## src/rtl/keypad_event_encoder.sv

```systemverilog
// keypad_event_encoder: turns 12 debounced key levels into press/release events queued in a small FIFO.
// Define KEY_REPEAT_EN to add the auto-repeat timer (kind 10 events); without it REPEAT_* are ignored.
module keypad_event_encoder #(
    parameter int FIFO_DEPTH   = 4,
    parameter int REPEAT_DELAY = 25_000_000,
    parameter int REPEAT_RATE  = 5_000_000
) (
    input  logic        clk,
    input  logic        rst,
    input  logic [11:0] key_lvl,
    output logic        evt_valid,
    input  logic        evt_ready,
    output logic [3:0]  evt_code,
    output logic [1:0]  evt_kind,
    output logic        key_held,
    output logic [3:0]  held_code
);

    localparam int PTR_W = $clog2(FIFO_DEPTH);
    localparam int CNT_W = $clog2(FIFO_DEPTH + 1);

    localparam logic [1:0] KIND_PRESS   = 2'b00;
    localparam logic [1:0] KIND_RELEASE = 2'b01;

    function automatic logic [3:0] lowest_index(input logic [11:0] v);
        logic [3:0] idx;
        idx = 4'd0;
        for (int i = 11; i >= 0; i--) begin
            if (v[i]) idx = 4'(i);
        end
        return idx;
    endfunction

    // ---------------------------------------------------------------
    // Edge detection and pending event bits
    // ---------------------------------------------------------------
    logic [11:0] prev;
    logic [11:0] rise;
    logic [11:0] fall;
    logic [11:0] press_pend;
    logic [11:0] rel_pend;
    logic [11:0] any_pend;
    logic [11:0] sel_oh;
    logic [3:0]  sel_code;
    logic [11:0] press_clr;
    logic [11:0] rel_clr;

    assign rise     = key_lvl & ~prev;
    assign fall     = ~key_lvl & prev;
    assign any_pend = press_pend | rel_pend;
    // Isolate the lowest set bit: the key index that wins issue this cycle.
    assign sel_oh   = any_pend & (~any_pend + 12'd1);
    assign sel_code = lowest_index(any_pend);

    // ---------------------------------------------------------------
    // Repeat tracking (tracked key is kept in both builds for held_code)
    // ---------------------------------------------------------------
    logic       track_valid;
    logic [3:0] track_code;
    logic       track_fall;

    assign track_fall = track_valid && fall[track_code];

    always_ff @(posedge clk or posedge rst) begin
        if (rst) begin
            track_valid <= 1'b0;
            track_code  <= 4'd0;
        end else if (|rise) begin
            track_valid <= 1'b1;
            track_code  <= lowest_index(rise);
        end else if (track_fall) begin
            track_valid <= 1'b0;
        end
    end

    assign key_held  = |prev;
    assign held_code = track_valid ? track_code : lowest_index(prev);

`ifdef KEY_REPEAT_EN
    localparam logic [1:0] KIND_REPEAT = 2'b10;
    localparam int REP_MAX = (REPEAT_DELAY > REPEAT_RATE) ? REPEAT_DELAY : REPEAT_RATE;
    localparam int REP_W   = $clog2(REP_MAX + 1);
    localparam logic [REP_W-1:0] DELAY_LAST = REP_W'(REPEAT_DELAY - 1);
    localparam logic [REP_W-1:0] RATE_LAST  = REP_W'(REPEAT_RATE - 1);

    logic [REP_W-1:0] rep_cnt;
    logic             rep_in_rate;
    logic             rep_pend;
    logic             rep_clr;
    logic             rep_fire;
    logic             rep_drop;

    // Any new rise retargets and a release of the tracked key stops it;
    // either way a not-yet-issued repeat belongs to the old key and is dropped.
    assign rep_drop = (|rise) || track_fall;
    assign rep_fire = track_valid && !rep_drop &&
                      (rep_cnt == (rep_in_rate ? RATE_LAST : DELAY_LAST));

    always_ff @(posedge clk or posedge rst) begin
        if (rst) begin
            rep_cnt     <= '0;
            rep_in_rate <= 1'b0;
            rep_pend    <= 1'b0;
        end else begin
            if (rep_drop) begin
                rep_cnt     <= '0;
                rep_in_rate <= 1'b0;
            end else if (rep_fire) begin
                rep_cnt     <= '0;
                rep_in_rate <= 1'b1;
            end else if (track_valid) begin
                rep_cnt <= rep_cnt + 1'b1;
            end
            rep_pend <= !rep_drop && (rep_fire || (rep_pend && !rep_clr));
        end
    end
`endif

    // ---------------------------------------------------------------
    // Issue selection: one push per cycle, lowest key first, press before
    // release, repeat only when no press/release is waiting.
    // ---------------------------------------------------------------
    logic       push;
    logic [5:0] push_data;
    logic       fifo_full;

    always_comb begin
        push      = 1'b0;
        push_data = 6'd0;
        press_clr = '0;
        rel_clr   = '0;
`ifdef KEY_REPEAT_EN
        rep_clr   = 1'b0;
`endif
        if (!fifo_full) begin
            if (|any_pend) begin
                push = 1'b1;
                if (|(press_pend & sel_oh)) begin
                    press_clr = sel_oh;
                    push_data = {KIND_PRESS, sel_code};
                end else begin
                    rel_clr   = sel_oh;
                    push_data = {KIND_RELEASE, sel_code};
                end
            end
`ifdef KEY_REPEAT_EN
            else if (rep_pend) begin
                push      = 1'b1;
                push_data = {KIND_REPEAT, track_code};
                rep_clr   = 1'b1;
            end
`endif
        end
    end

    // A new edge on a bit being issued this cycle re-arms it (set wins).
    always_ff @(posedge clk or posedge rst) begin
        if (rst) begin
            prev       <= '0;
            press_pend <= '0;
            rel_pend   <= '0;
        end else begin
            prev       <= key_lvl;
            press_pend <= (press_pend & ~press_clr) | rise;
            rel_pend   <= (rel_pend & ~rel_clr) | fall;
        end
    end

    // ---------------------------------------------------------------
    // Event FIFO.
    // Handshake: evt_valid means the head entry is meaningful and stays
    // stable until taken; an entry is consumed on a clock edge where
    // evt_valid && evt_ready. Fullness is judged at the start of the cycle,
    // so a pop never frees room for a push in the same cycle.
    // ---------------------------------------------------------------
    logic [5:0]       fifo_mem [FIFO_DEPTH];
    logic [PTR_W-1:0] wr_ptr;
    logic [PTR_W-1:0] rd_ptr;
    logic [CNT_W-1:0] fifo_cnt;
    logic             pop;

    assign fifo_full = (fifo_cnt == CNT_W'(FIFO_DEPTH));
    assign evt_valid = (fifo_cnt != '0);
    assign pop       = evt_valid && evt_ready;
    assign {evt_kind, evt_code} = evt_valid ? fifo_mem[rd_ptr] : 6'd0;

    always_ff @(posedge clk) begin
        if (push) fifo_mem[wr_ptr] <= push_data;
    end

    always_ff @(posedge clk or posedge rst) begin
        if (rst) begin
            wr_ptr   <= '0;
            rd_ptr   <= '0;
            fifo_cnt <= '0;
        end else begin
            if (push) wr_ptr <= wr_ptr + 1'b1;
            if (pop)  rd_ptr <= rd_ptr + 1'b1;
            case ({push, pop})
                2'b10:   fifo_cnt <= fifo_cnt + 1'b1;
                2'b01:   fifo_cnt <= fifo_cnt - 1'b1;
                default: fifo_cnt <= fifo_cnt;
            endcase
        end
    end

endmodule
```

## config.mk

```make
export PLATFORM = asap7
export DESIGN_NAME = keypad_event_encoder
export DESIGN_NICKNAME = d
export VERILOG_FILES = /design/src/rtl/keypad_event_encoder.sv
export SDC_FILE = /design/constraint.sdc
export NUM_CORES = 1
export LEC_CHECK = 0
export BUFFER_PORTS_ARGS = -buffer_cell BUFx2_ASAP7_75t_R
export CAP_MARGIN = 10
export CORE_MARGIN = 1
export CORE_UTILIZATION = 46
export CORNER = WC
export CTS_CLUSTER_DIAMETER = 25
export DETAILED_ROUTE_END_ITERATION = 6
export PLACE_DENSITY_LB_ADDON = 0.12
export SLEW_MARGIN = 40
export SYNTH_ARGS = -nofsm -noshare
export SYNTH_HDL_FRONTEND = slang
export SYNTH_SLANG_ARGS = --single-unit
export TNS_END_PERCENT = 1
```

## constraint.sdc

```tcl
# times in ps, capacitances in fF
create_clock -name clk -period 585 [get_ports clk]
set_input_delay 117 -clock clk [delete_from_list [all_inputs] [get_ports clk]]
set_output_delay 117 -clock clk [all_outputs]
set_load 3 [all_outputs]
```

==> run summary, run 1 <==
Status -> completed
Total cell area at the placement stage -> 62.0 µm²
Routed M2 length -> 432 µm
Via density per instance -> 7.13
Initial detailed-routing violation count -> 137
Hold Slack -> 26.3 ps
Final setup violation count -> 0
Worst hold path type -> in -> reg
Area Growth Syn to Fin -> 13.1%
Final wirelength -> 1.13 mm
Tightest Pin Transition -> 148 ps
Minimum clock period -> 566 ps
Final Hold Fails -> 0
Row Count -> 40
Number of distinct library cells after synthesis -> 36
Synthesized area per cell -> 0.138 µm²
Proportion of layout cells with a drive suffix above 1 -> 0.322
Worst-path fanout max -> 6
Critical path required time -> 468 ps
Kind of end point of the critical path -> output port
Total track usage -> 0.0804
Worst R2R Setup Slack -> 84 ps
Number of slew-limit violations in the final report -> 0
PwrDens -> 7050 mW/mm²
Filler cell count -> 632
Max-cap viol count -> 0
Synth Flop Type -> DFFASRHQNx1_ASAP7_75t_R
Netlist area before placement -> 56.8 µm²
Post-route clock skew -> 6.70 ps
Final std cell area, no fill -> 64.2 µm²
Path depth of the worst reg2reg path -> 7
Detailed-route DRC error count -> 0
Number of antenna-violating nets in the routed design -> 0
Endpoint of the most critical register-to-register path -> rel_pend[4]
Global-route wire length before repair -> 1.80 mm
Portion of the post-synthesis area used by sequential elements -> 0.423
Detailed placer's ending HPWL -> 846 µm
Maximum number of pins on one net before global-route repair -> 26
CTS H-tree depth -> 3
TritonCTS clock tree -> built
Library cell used as clock root buffer -> BUFx4_ASAP7_75t_R
Worst-skew pair later-pin latency -> 91 ps
Post-CTS Resized -> 0
Worst-case vdd ir drop -> 5.19 mV
M3 wire length -> 581 µm
Iteration count of the initial detailed-routing pass -> 4
Total die area -> 172 µm²
Startpoint of the worst-slack reg-to-reg timing path -> rel_pend[0]
Core area -> 120 µm²
Crit path kind -> reg -> out
Async set-reset flop share out of synthesis -> 0.706
Synth Warn # -> 1
Maximum operating frequency -> 1.77 GHz
Pleak -> 622 nW
Die Span Y -> 13.1 µm
Chip width -> 13.1 µm
Number of standard cells after synthesis -> 413
Register bit count reported by yosys -> 68
Sum of negative setup slack -> 0 ps
Worst Path Arrival -> 449 ps
IO Pins -> 27
Leading cell types in the layout, fill and taps excluded -> NAND2x1_ASAP7_75t_R, DFFASRHQNx1_ASAP7_75t_R, TIEHIx1_ASAP7_75t_R
Number of buffers inserted during clock tree synthesis -> 9
NumNets Final -> 507
GPL Wtd Cong -> 0.557
Portion of the clock cycle consumed by the worst path in the final layout -> 0.967
Grt total ovfl -> 0
Most common cell after layout, fill and taps aside -> NAND2x1_ASAP7_75t_R
Number of port buffers -> 25
Total number of vias -> 4113
Via count of the first global-routing pass -> 3755
Worst setup path startpoint -> prev[8]
Number of buffers between clock root and the deepest sink -> 2
Number of clock sinks -> 68
Effective utilization at floorplan -> 0.475
Unrepaired setup endpoints after global routing -> no
Number of diodes -> 0
Endpoint of the worst setup timing path -> held_code[1]
Critical path launch point type -> flip-flop
Routed wire length per instance -> 1.96 µm
Length of routed M4 wiring -> 83 µm
Relative max-transition margin -> 0.536
Clk pin slew, worst setup/hold paths -> 33 ps
[worst max-delay path, stage by stage (launching register included)]
cell                     delay (ps)
DFFASRHQNx1_ASAP7_75t_R         121
OA211x2_ASAP7_75t_R              78
OA211x2_ASAP7_75t_R              51
OA21x2_ASAP7_75t_R               38
AO21x1_ASAP7_75t_R               33
BUFx2_ASAP7_75t_R                37
[Yosys cell counts (4+ instances only)]
master / instances / share of area
NAND2x1_ASAP7_75t_R: 54 / 0.083
XNOR2x2_ASAP7_75t_R: 6 / 0.017
AO221x1_ASAP7_75t_R: 5 / 0.013
AND2x2_ASAP7_75t_R: 14 / 0.022
OA211x2_ASAP7_75t_R: 22 / 0.045
AO32x1_ASAP7_75t_R: 4 / 0.0082
DFFHQNx1_ASAP7_75t_R: 20 / 0.10
INVx1_ASAP7_75t_R: 46 / 0.035
OAI21x1_ASAP7_75t_R: 6 / 0.012
OA21x2_ASAP7_75t_R: 30 / 0.054
AND3x1_ASAP7_75t_R: 17 / 0.026
BUFx2_ASAP7_75t_R: 12 / 0.015
DFFASRHQNx1_ASAP7_75t_R: 48 / 0.32
AOI21x1_ASAP7_75t_R: 9 / 0.018
BUFx6f_ASAP7_75t_R: 4 / 0.010
OR3x1_ASAP7_75t_R: 13 / 0.020
OR2x2_ASAP7_75t_R: 11 / 0.017
AOI22x1_ASAP7_75t_R: 14 / 0.036
AND4x1_ASAP7_75t_R: 15 / 0.027
BUFx3_ASAP7_75t_R: 4 / 0.0062
AND4x2_ASAP7_75t_R: 13 / 0.027
NOR2x1_ASAP7_75t_R: 6 / 0.0092
AO21x1_ASAP7_75t_R: 19 / 0.029
[layout make-up]
class                      instances  area, µm²  share of cell area
clock inverter                     1     0.0729             0.00113
inverter                          46       2.03              0.0315
timing repair buffer              41       3.19              0.0497
tie                               49       2.14              0.0334
sequential                        68       24.0               0.374
tap                               80       2.33              0.0363
multi-input combinational        277       28.9               0.450
clock buffer                      15       1.56              0.0243
[cell families after synthesis]
family          count (synthesis)  share of synthesized area
simple gates                  152                      0.250
compound gates                119                      0.241
flops                          68                      0.423
buf+inv                        66                     0.0672
xor+xnor                        6                     0.0169
other cells                     2                    0.00154
[repair_timing]
item | 4_1_cts | 5_1_grt
endpoints found under the setup margin | 1 | 2
hold buffers | 0 | 0
cloned | 0 | 0
setup buffers | 1 | 4
[metal layers]
metal | vias up | share of wire | global-route usage
M3 | 185 | 0.51 | 0.166
M6 | 0 | 0 | 0
M4 | 23 | 0.074 | 0.0226
M7 | - | 0 | 0
M1 | 1568 | - | -
M2 | 2337 | 0.38 | 0.173
M5 | 0 | 0.027 | 0.0301
[registers in the layout, summed over array words and instances, names as in the netlist]
register     cells
fifo_mem        20
press_pend      12
prev            12
rel_pend        12
track_code       4
fifo_cnt         3
rd_ptr           2
wr_ptr           2
track_valid      1
[worst min path at each step]
stage	cells past startpoint	from	slack, ps	end
final	1	key_lvl[2]	26	prev[2]
after global routing	1	key_lvl[2]	18	prev[2]
after CTS	1	key_lvl[2]	23	prev[2]
after detailed placement	1	rel_pend[2]	90	rel_pend[2]
after global placement	1	rel_pend[10]	89	rel_pend[10]
after floorplan	1	rel_pend[2]	84	rel_pend[2]
[metrics by stage]
step	power [W]	utilization	instances	setup slack, ps
detailed placement	0.000384	0.518	554	93.9
finish	0.000453	0.537	577	19.5
global route	0.000471	0.537	577	3.74
global placement	0.000382	0.516	551	94.3
CTS	0.000455	0.532	571	8.57
floorplan	0.000360	-	460	115
[power breakdown]
part           internal, W  total (W)  leakage [nW]  switching (W)
logic             0.000106   0.000204           402      0.0000977
clock network    0.0000362  0.0000715          26.3      0.0000353
registers         0.000149   0.000177           194      0.0000277
total             0.000292   0.000453           622       0.000161
Power figures use the tool's default switching activity.
==> run 2, diff against run 1 <==
--- a/config.mk
+++ b/config.mk
@@ -7,10 +7,13 @@
 export LEC_CHECK = 0
 export BUFFER_PORTS_ARGS = -buffer_cell BUFx2_ASAP7_75t_R
 export CAP_MARGIN = 10
+export CELL_PAD_IN_SITES_DETAIL_PLACEMENT = 1
+export CELL_PAD_IN_SITES_GLOBAL_PLACEMENT = 1
 export CORE_MARGIN = 1
 export CORE_UTILIZATION = 46
 export CORNER = WC
 export CTS_CLUSTER_DIAMETER = 25
+export CTS_CLUSTER_SIZE = 12
 export DETAILED_ROUTE_END_ITERATION = 6
 export PLACE_DENSITY_LB_ADDON = 0.12
 export SLEW_MARGIN = 40
==> run summary, run 2 (synthesis results as in run 1) <==
Number of antenna-violating nets in the routed design -> 0
Row Count -> 40
Worst Hold Endpoint -> prev[4]
CTS H-tree depth -> 3
Detailed-route DRC error count -> 0
Post-layout utilization of the core -> 0.534
Critical Path Max Stage Delay -> 123 ps
Routing usage on M3 -> 0.191
Endpoint of the most critical register-to-register path -> rel_pend[3]
Length of routed M4 wiring -> 70 µm
Worst Path Arrival -> 452 ps
Unrepaired setup endpoints after global routing -> no
Post-CTS Resized -> 0
Maximum operating frequency -> 1.76 GHz
Clk pin slew, worst setup/hold paths -> 32 ps
CP bufs+invs -> 1
Pleak -> 617 nW
Area Growth Syn to Fin -> 12.4%
TritonCTS clock tree -> built
Sum of negative setup slack -> 0 ps
Most common cell after layout, fill and taps aside -> NAND2x1_ASAP7_75t_R
Max-cap viol count -> 0
Chip width -> 13.1 µm
Final setup violation count -> 0
Power Total -> 0.000454 W
Grt total ovfl -> 0
M2 usage -> 0.182
Minimum clock period -> 569 ps
Core area -> 120 µm²
Number of clock sinks -> 68
Die Span Y -> 13.1 µm
Crit path kind -> reg -> out
Tightest Pin Transition -> 158 ps
Effective utilization at floorplan -> 0.475
Status -> completed
Cell repeated most along the worst path -> OA211x2_ASAP7_75t_R
Detailed placer's ending HPWL -> 930 µm
Cell with the biggest individual delay on the critical path -> DFFASRHQNx1_ASAP7_75t_R
M4 routing resource usage after global routing -> 0.0179
Kind of end point of the critical path -> output port
NumNets Final -> 503
Worst R2R Setup Slack -> 88 ps
Total die area -> 172 µm²
Final wirelength -> 1.20 mm
Register ranked first by flip-flop count -> fifo_mem
Portion of the clock cycle consumed by the worst path in the final layout -> 0.972
Number of slew-limit violations in the final report -> 0
Post-route clock skew -> 5.65 ps
Via density per instance -> 7.17
Via count of the first global-routing pass -> 4032
Final Hold Fails -> 0
Dominant delay contributor by cell family on the critical path -> compound AO/OA/AOI/OAI gates
Worst setup path startpoint -> prev[9]
CP Cell Sequence -> OA211x2 -> OA211x2 -> OA21x2 -> AO21x1 -> BUFx2
Number of buffers between clock root and the deepest sink -> 2
Global-route wire length before repair -> 1.96 mm
Relative max-transition margin -> 0.506
Initial detailed-routing violation count -> 61
Number of port buffers -> 25
Worst hold stages -> 1
Library cell used as clock root buffer -> BUFx4_ASAP7_75t_R
Worst hold path type -> in -> reg
Leading cell types in the layout, fill and taps excluded -> NAND2x1_ASAP7_75t_R, DFFASRHQNx1_ASAP7_75t_R, TIEHIx1_ASAP7_75t_R
Iteration count of the initial detailed-routing pass -> 3
Routed M2 length -> 449 µm
Proportion of layout cells with a drive suffix above 1 -> 0.316
M3 wire length -> 642 µm
Worst-skew pair later-pin latency -> 91 ps
Path depth of the worst reg2reg path -> 8
Hold path startpoint -> key_lvl[4]
Total number of vias -> 4110
Max reg flops -> 20
IO Pins -> 27
Critical path launch point type -> flip-flop
Routed wire length per instance -> 2.09 µm
GPL Wtd Cong -> 0.573
PwrDens -> 7110 mW/mm²
Critical path required time -> 468 ps
Maximum number of pins on one net before global-route repair -> 27
Worst-case vdd ir drop -> 4.58 mV
Number of buffers inserted during clock tree synthesis -> 9
Worst-path fanout max -> 6
Most used routing layer in global routing -> M3
Number of diodes -> 0
Filler cell count -> 851
Total track usage -> 0.0874
Startpoint of the worst-slack reg-to-reg timing path -> rel_pend[4]
run 2: cell types whose count changed in the layout (fill, tap and decap cells not counted), sizes merged:
cell  change
BUF       -4
run 2: what timing repair did:
item,CTS,global route
setup endpoints to repair,1,2
setup buffers,1,2
hold buffers,0,0
run 2: power breakdown:
part | switching [W] | internal, W | total [W]
sequential | 0.0000279 | 0.000149 | 0.000177
clock | 0.0000356 | 0.0000362 | 0.0000718
combinational | 0.0000990 | 0.000106 | 0.000205
run 2: routing by layer:
metal | part of all wire | vias up
M1 | - | 1560
M2 | 0.37 | 2354
M3 | 0.54 | 167
M4 | 0.058 | 29
M5 | 0.030 | 0
M6 | 0 | 0
M7 | 0 | -
run 2: worst max-delay path by stage:
stage                        end  cells after the start
global route        held_code[1]                      5
CTS                 held_code[1]                      5
global placement     rel_pend[5]                      5
floorplan           held_code[0]                      7
finish              held_code[1]                      5
detailed placement   rel_pend[4]                      7
run 2: cell type report:
cell class / count / area (µm²) / area share
clock buffers: 15 / 1.56 / 0.0244
clock inverters: 1 / 0.0729 / 0.00114
inverters: 46 / 2.03 / 0.0317
multi-input cells: 277 / 28.9 / 0.452
flip-flops and latches: 68 / 24.0 / 0.376
well taps: 80 / 2.33 / 0.0365
tie cells: 49 / 2.14 / 0.0336
repair buffers: 37 / 2.83 / 0.0443
run 2: per-stage QoR:
| stage | cell area, µm² | setup WS [ps] | cells | hold slack, ps |
|---|---|---|---|---|
| floorplan | 58.9 | 115 | 460 | 84.1 |
| detailed placement | 62.0 | 91.7 | 554 | 89.6 |
| global route | 63.9 | 0.580 | 573 | 19.0 |
| CTS | 63.7 | 4.95 | 571 | 23.5 |
| finish | 63.9 | 16.2 | 573 | 27.8 |
| global placement | 61.7 | 95.1 | 551 | 89.2 |
==> run 3, diff against run 2 <==
--- a/config.mk
+++ b/config.mk
@@ -16,6 +16,7 @@
 export CTS_CLUSTER_SIZE = 12
 export DETAILED_ROUTE_END_ITERATION = 6
 export PLACE_DENSITY_LB_ADDON = 0.12
+export SKIP_CTS_REPAIR_TIMING = 1
 export SLEW_MARGIN = 40
 export SYNTH_ARGS = -nofsm -noshare
 export SYNTH_HDL_FRONTEND = slang
==> constraint.sdc (replaced) <==
# times in ps, capacitances in fF
create_clock -name clk -period 655 [get_ports clk]
set_input_delay 131 -clock clk [delete_from_list [all_inputs] [get_ports clk]]
set_output_delay 131 -clock clk [all_outputs]
set_load 3 [all_outputs]
==> run summary, run 3 (synthesis results as in run 1) <==
Status -> completed
Combinational share of power -> 0.458
Dpl ws -> 108 ps
Cell repeated most along the worst path -> BUFx3_ASAP7_75t_R
Initial detailed-routing violation count -> 104
Number of antenna-violating nets in the routed design -> 0
Proportion of layout cells with a drive suffix above 1 -> 0.315
Portion of the clock cycle consumed by the worst path in the final layout -> 0.938
Sum of negative setup slack -> 0 ps
Final std cell area, no fill -> 63.7 µm²
Post-layout instance count excluding filler cells -> 572
Hold path startpoint -> key_lvl[0]
Register ranked first by flip-flop count -> fifo_mem
Maximum operating frequency -> 1.63 GHz
Max-cap viol count -> 0
Post-route clock skew -> 5.42 ps
Pleak -> 610 nW
Via density per instance -> 7.09
Global-route wire length before repair -> 1.96 mm
Number of slew-limit violations in the final report -> 0
Number of buffers inserted during clock tree synthesis -> 9
Final setup violation count -> 0
Critical path launch point type -> flip-flop
Reg power frac -> 0.390
Final setup slack of the worst path -> 40.5 ps
Switching fraction of total power -> 0.359
Worst Path Arrival -> 483 ps
Final wirelength -> 1.22 mm
Internal power component -> 0.000261 W
Critical path required time -> 524 ps
Kind of end point of the critical path -> output port
Worst-skew pair later-pin latency -> 92 ps
Area Growth Syn to Fin -> 12.1%
Number of placed cells counting well taps -> 556
Detailed-route DRC error count -> 0
Worst-path fanout max -> 7
Power Total -> 0.000407 W
Row Count -> 40
Total die area -> 172 µm²
Cell with the biggest individual delay on the critical path -> DFFASRHQNx1_ASAP7_75t_R
Total track usage -> 0.0888
Most common cell after layout, fill and taps aside -> NAND2x1_ASAP7_75t_R
Relative max-transition margin -> 0.455
NumNets Final -> 502
Effective utilization at floorplan -> 0.475
Routed wire length per instance -> 2.13 µm
Leading cell types in the layout, fill and taps excluded -> NAND2x1_ASAP7_75t_R, DFFASRHQNx1_ASAP7_75t_R, TIEHIx1_ASAP7_75t_R
Final Hold Fails -> 0
Part of the total power dissipated in the clock network -> 0.152
Total number of vias -> 4053
Detailed placer's ending HPWL -> 930 µm
PwrDens -> 6400 mW/mm²
Minimum clock period -> 614 ps
Iteration count of the initial detailed-routing pass -> 4
Startpoint of the worst-slack reg-to-reg timing path -> press_pend[4]
TritonCTS clock tree -> built
Via count of the first global-routing pass -> 3867
Number of clock sinks -> 68
Total cell area at the placement stage -> 62.2 µm²
Clk pin slew, worst setup/hold paths -> 32 ps
Chip width -> 13.1 µm
Library cell used as clock root buffer -> BUFx4_ASAP7_75t_R
Critical Path Max Stage Delay -> 93 ps
IO Pins -> 27
Crit path kind -> reg -> out
Unrepaired setup endpoints after global routing -> no
CP Cell Sequence -> BUFx3 -> BUFx3 -> BUFx3 -> BUFx3 -> NAND2x1 -> OA211x2 -> OA21x2 -> BUFx2
Die Span Y -> 13.1 µm
Switching power -> 0.000146 W
Grt total ovfl -> 0
Number of port buffers -> 25
Max reg flops -> 20
Number of buffers between clock root and the deepest sink -> 2
Maximum number of pins on one net before global-route repair -> 37
Core area -> 120 µm²
Worst setup path startpoint -> rd_ptr[1]
Worst hold path type -> in -> reg
GPL Wtd Cong -> 0.560
Number of diodes -> 0
Worst-case vdd ir drop -> 3.84 mV
Tightest Pin Transition -> 174 ps
CTS H-tree depth -> 3
==> run 3: cell count changes in the layout (fill, tap and decap cells not counted) <==
cell	previous run	this run
INVx3_ASAP7_75t_R	1	3
BUFx6f_ASAP7_75t_R	1	0
BUFx4_ASAP7_75t_R	9	11
BUFx8_ASAP7_75t_R	2	0
INVx2_ASAP7_75t_R	1	0
BUFx4f_ASAP7_75t_R	0	1
BUFx2_ASAP7_75t_R	36	30
BUFx3_ASAP7_75t_R	4	8
==> run 3: critical path, delay by kind of cell (launching register included) <==
kind | cells | cell delay, ps
flip-flops | 1 | 93
buffers and inverters | 5 | 193
AND/OR/NAND/NOR | 1 | 13
AO/OA/AOI/OAI | 2 | 91
==> run 3: metrics by stage <==
step / utilization / hold slack, ps
final: 0.533 / 40.6
after global placement: 0.513 / 89.9
after floorplan: - / 84.1
after CTS: 0.533 / 37.2
after global routing: 0.533 / 30.5
after detailed placement: 0.520 / 89.0
==> run 3: area by class of cell <==
| cell class | count | area [µm²] |
|---|---|---|
| Clock buffer | 14 | 1.39 |
| Clock inverter | 2 | 0.146 |
| Fill cell | 846 | 55.9 |
| Inverter | 46 | 2.04 |
| Multi-Input combinational cell | 277 | 28.9 |
| Sequential cell | 68 | 24.0 |
| Tap cell | 80 | 2.33 |
| Tie cell | 49 | 2.14 |
| Timing Repair Buffer | 36 | 2.74 |
==> run 3: worst paths after layout <==
path | end | slack (ps) | cells past startpoint
worst max-delay path | evt_code[1] | 41 | 8
worst min-delay path | prev[0] | 41 | 1
worst max register to register | rel_pend[3] | 104 | 9
worst min register to register | rel_pend[10] | 90 | 1
max in group asynchronous | track_code[1] | 446 | 3
min in group asynchronous | press_pend[10] | 77 | 2
==> run 3: power by group through the flow <==
stage	clock network (W)	logic, W	registers, W
6_report	0.0000618	0.000187	0.000159
3_3_place_gp	0	0.000174	0.000166
2_1_floorplan	0	0.000163	0.000158
3_5_place_dp	0	0.000188	0.000162
4_1_cts	0.0000627	0.000189	0.000159
5_1_grt	0.0000666	0.000198	0.000162
==> run 3: per-layer routing <==
metal | GRT usage | routed length, µm | part of all wire | vias up
M6 | 0 | 0 | 0 | 0
M4 | 0.0215 | 79 | 0.065 | 25
M7 | 0 | 0 | 0 | -
M3 | 0.192 | 650 | 0.53 | 165
M5 | 0.0298 | 27 | 0.022 | 0
M2 | 0.188 | 459 | 0.38 | 2305
M1 | - | - | - | 1558
